### src/rtl/mux_2x1_nbits.sv
// Registered 2-to-1 multiplexer of parameterizable width.
// Loads the selected input into xout on an enabled rising edge. Pulses out_valid for one
// cycle after each enabled load, and sel_err when the load saw a sel that was not 0 or 1.
// Optional feature macro: MUX_BYPASS_EN adds the combinational output xout_comb.
module mux_2x1_nbits #(
  parameter int unsigned bits        = 4,
  parameter logic [63:0] DEFAULT_VAL = 64'd0
) (
  input  logic            clk,
  input  logic            rst,
  input  logic            en,
  input  logic            sel,
  input  logic [bits-1:0] xin_0,
  input  logic [bits-1:0] xin_1,
  output logic [bits-1:0] xout,
  output logic            out_valid,
  output logic            sel_err
`ifdef MUX_BYPASS_EN
  ,
  output logic [bits-1:0] xout_comb
`endif
);

  // DEFAULT_VAL is truncated or zero-extended to the datapath width.
  localparam logic [bits-1:0] DefaultW = DEFAULT_VAL[bits-1:0];

  logic [bits-1:0] mux_val;
  logic            mux_bad;
  logic [bits-1:0] xout_q, xout_d;
  logic            out_valid_q, out_valid_d;
  logic            sel_err_q, sel_err_d;

  // Selection with case-equality matching; X/Z on sel falls through to the default value.
  always_comb begin
    mux_val = DefaultW;
    mux_bad = 1'b0;
    case (sel)
      1'b0:    mux_val = xin_0;
      1'b1:    mux_val = xin_1;
      default: begin
        mux_val = DefaultW;
        mux_bad = 1'b1;
      end
    endcase
  end

  // Next-state: load on enable, hold data otherwise; status flags are one-cycle pulses.
  always_comb begin
    xout_d      = xout_q;
    out_valid_d = 1'b0;
    sel_err_d   = 1'b0;
    if (en) begin
      xout_d      = mux_val;
      out_valid_d = 1'b1;
      sel_err_d   = mux_bad;
    end
  end

  // State registers with synchronous active-high reset that overrides en.
  always_ff @(posedge clk) begin
    if (rst) begin
      xout_q      <= '0;
      out_valid_q <= 1'b0;
      sel_err_q   <= 1'b0;
    end else begin
      xout_q      <= xout_d;
      out_valid_q <= out_valid_d;
      sel_err_q   <= sel_err_d;
    end
  end

  assign xout      = xout_q;
  assign out_valid = out_valid_q;
  assign sel_err   = sel_err_q;

`ifdef MUX_BYPASS_EN
  // Unregistered view of the same selection, independent of clk, rst and en.
  assign xout_comb = mux_val;
`endif

endmodule

### config.mk
export PLATFORM = ihp-sg13g2
export DESIGN_NAME = mux_2x1_nbits
export DESIGN_NICKNAME = d
export VERILOG_FILES = /design/src/rtl/mux_2x1_nbits.sv
export SDC_FILE = /design/constraint.sdc
export NUM_CORES = 1
export LEC_CHECK = 0
export ABC_AREA = 1
export BUFFER_PORTS_ARGS = -buffer_cell sg13g2_buf_2
export CAP_MARGIN = 20
export CELL_PAD_IN_SITES_DETAIL_PLACEMENT = 2
export CELL_PAD_IN_SITES_GLOBAL_PLACEMENT = 2
export CORE_AREA = 20 20 83 86
export CTS_CLUSTER_DIAMETER = 50
export DETAILED_ROUTE_END_ITERATION = 8
export DIE_AREA = 0 0 103 106
export GPL_ROUTABILITY_DRIVEN = 0
export PLACE_DENSITY = 0.51
export SKIP_CTS_REPAIR_TIMING = 1
export SLEW_MARGIN = 10
export SYNTH_ARGS = -nofsm -noshare
export SYNTH_HDL_FRONTEND = slang
export SYNTH_SLANG_ARGS = --single-unit
### constraint.sdc
create_clock -name clk -period 0.8 [get_ports clk]
set_input_delay 0.04 -clock clk [delete_from_list [all_inputs] [get_ports clk]]
set_output_delay 0.04 -clock clk [all_outputs]
set_load 0.01 [all_outputs]
-- Word-level counts from Yosys, hierarchy flattened
Index checks and enable logic that the tools add are counted.
- output and inout port bits: 6
- flip-flop bits (word level): 5
- bitwise operators: 1
- mux-type cells: 2
- operators by type and width (kind ; count):
    $pmux 4 s2 ; 1
    $mux 1 ; 1
    $not 1->1 ; 1

-- Logic depth before layout (Yosys ltp)
- word-level depth: 2
- gate-level depth with buffers: 4

-- Least setup slack after synthesis
Ideal clock, no wire load.
- path kind: reg-to-reg
- start: reg, netlist name xout[2]
- end: reg xout_q[2] (netlist: xout[2])
- arrival time: 0.357 ns
- slack: 0.323 ns
- setup time: 0.120 ns
- cell stages (with the launch flop): 4
- cells stage by stage: dfrbpq_1 -> nor2_1 -> nor2_1 -> nor2b_1
- RTL lines (item ; RTL line ; source):
    end signal, assigned ; 66 ; xout_q <= xout_d;
    end, declared ; 29 ; logic [bits-1:0] xout_q, xout_d;

==> run summary <==
- **result of the run** finished, final reports clean
- **first-pass GRT wire length** 1900 um
- **average routed wire per standard cell** 21.4 um
- **DP Wirelength** 1180 um
- **endpoint required time on the critical path** 0.82 ns
- **number of max-fanout violations in the final report** 0
- **TritonRoute pass-1 iters** 2
- **synthesis warning total** 1
- **worst hold path stage count** 2
- **pin count of the biggest net entering global routing** 6
- **aggregate routed wire length** 1330 um
- **upper clock frequency limit** 2.01 GHz
- **clock tree root driver cell** sg13g2_buf_2
- **routed wire length on Metal4** 0 um
- **Fill cells** 302
- **core area** 0.00377 sq mm
- **antenna violations before repair** 0
- **endpoints failing setup** 0
- **number of hold-slack violations in the final timing report** 0
- **synthesized flop and latch total** 5
- **Max IR drop VDD** 3.18 mV
- **standby leakage power** 188 nW
- **Least-Margin Pin Slew** 0.0870 ns
- **synthesized netlist cell count** 38
- **endpoint of the most critical register-to-register path** xout[0]
- **Final Instance Area** 711 sq um
- **Top Ports** 18
- **Clk Latency, worst-skew pair** 0.14 ns
- **count of cell types in the netlist** 8
- **count of clock tree sinks** 5
- **fraction of layout cells with a size suffix above 1** 32.3%
- **startpoint type of the worst setup path** register
- **hold endpoint** out_valid
- **Mapped Avg Cell Area** 13.3 sq um
- **total negative slack** 0 ns
- **origin of the critical flop-to-flop path** xout[0]
- **sequential cell area fraction in the yosys report** 48.6%
- **drt initial violations** 2
- **# placed instances** 58
- **Metal2 wire length** 562 um
- **reg-to-reg slack, setup** 0.30 ns
- **number of port buffers** 16
- **final critical-path required period** 0.497 ns
- **via count** 253
- **Remaining Overflow, GRT** 0
- **Worst Skew** 0 ns
- **Starting Density** 13.4%
- **net count of the finished layout** 75
- **overall die width** 103 um
- **placement-stage cell area** 679 sq um
- **worst path arrival time** 0.52 ns
- **number of violations of the max-capacitance limit** 0
- **RSZ-0062 raised after global routing** false
- **type of the worst setup path** register to register
- **Row Count** 16
- **CTS buffer count** 3
- **netlist area before placement** 504 sq um
- **GRT Resource Usage Total** 1.81%
- **worst min-delay path startpoint** rst
- **routed via count divided by cell count** 4.08
- **nature of the critical path endpoint** register
- **total die area** 0.0109 sq mm
- **headroom to the max-slew limit** 96.5%
- **ratio of final minimum period to clock period** 62.1%
- **area growth from synthesis to final layout** 41.0%
- **count of final max-slew check failures** 0
- **tap cell count** 0
- **worst reg-to-reg path cell count** 3
- **via count of the first global-routing pass** 280
- **clock tree from TritonCTS** done
- **overall power consumption** 0.582 mW
- **PwrDens** 819 mW/mm^2
- **number of remaining DRC errors** 0
- **clock edge transition at the registers on the reported setup and hold paths** 0.04 ns
- **number of buffers on the longest clock path** 2
- **non-filler instance count after layout** 62
- **sum of Metal3 wire segment lengths after detailed routing** 764 um
- **class of the most critical hold timing path** input port to register
- **critical-path maximum fanout** 2
- **antenna-violating nets left** 0
- **vertical die dimension** 106 um
- **CTS HTree Levels** 1
- **Inserted Diodes** 0
stage by stage:
stage               util (%)  hold slack (ns)  setup WS (ns)
detailed placement      18.0            0.203          0.205
global route            18.8           0.0401          0.233
floorplan                  -           0.0928          0.323
global placement        18.0            0.209          0.234
finish                  18.8           0.0465          0.303
CTS                     18.8           0.0427          0.285
registers in the layout (all words and copies together) (netlist names):
signal,cells
xout,4
out_valid,1
cells in the mapped netlist (all sizes together):
library cell	instances	area, sq um
nor2b	9	81.6
buf	1	7.26
nand2	12	87.1
tielo	1	7.26
dfrbpq	5	245
nor2	8	58.1
tiehi	1	7.26
inv	1	10.9
power by group:
group / total, mW / switching [mW] / internal [mW]
registers: 0.360 / 0.00449 / 0.355
clock network: 0.145 / 0.0675 / 0.0774
logic: 0.0776 / 0.0361 / 0.0415
metal layers:
metal	part of all wire [%]	global-route usage, %	vias to the layer above
Metal5	0	0	-
Metal4	0	0	0
Metal3	58	3.62	0
Metal2	42	3.59	95
Metal1	-	-	158
how the worst max path moves through the flow:
stage | endpoint | slack [ns] | depth (start not counted) | from
after floorplan | xout[2] | 0.32 | 3 | xout[2]
final | xout[0] | 0.30 | 3 | xout[0]
after detailed placement | xout[1] | 0.20 | 5 | en
after global routing | xout[2] | 0.23 | 3 | xout[2]
after CTS | xout[0] | 0.28 | 3 | xout[0]
after global placement | xout[3] | 0.23 | 5 | en
worst max-delay path, cell delays in order, from the launching register on:
cell and delay, ns:
sg13g2_dfrbpq_1 0.19, sg13g2_nor2_1 0.04, sg13g2_nor2_1 0.06, sg13g2_nor2b_1 0.10
layout by cell type (no fill, tap or decap):
cell type,instances
sg13g2_nor2b_1,9
sg13g2_tielo,1
sg13g2_dfrbpq_1,5
sg13g2_nand2_1,12
sg13g2_nor2_1,8
sg13g2_buf_2,19
sg13g2_buf_1,1
sg13g2_inv_4,1
sg13g2_tiehi,5
sg13g2_inv_1,1
cell families after synthesis:
kind of cell | Yosys count | share of synthesized area (%)
buf+inv | 2 | 3.60
other cells | 2 | 2.88
simple gates | 29 | 45.0
flops | 5 | 48.6
final cells by class:
class	instances	area, sq um	area share, %
tie cells	6	43.5	6.12
flip-flops and latches	5	245	34.4
multi-input cells	29	227	31.9
repair buffers	17	152	21.4
inverters	1	10.9	1.53
clock buffers	3	27.2	3.83
clock inverters	1	5.44	0.765
Note: power is estimated with default switching activity, not from simulation.
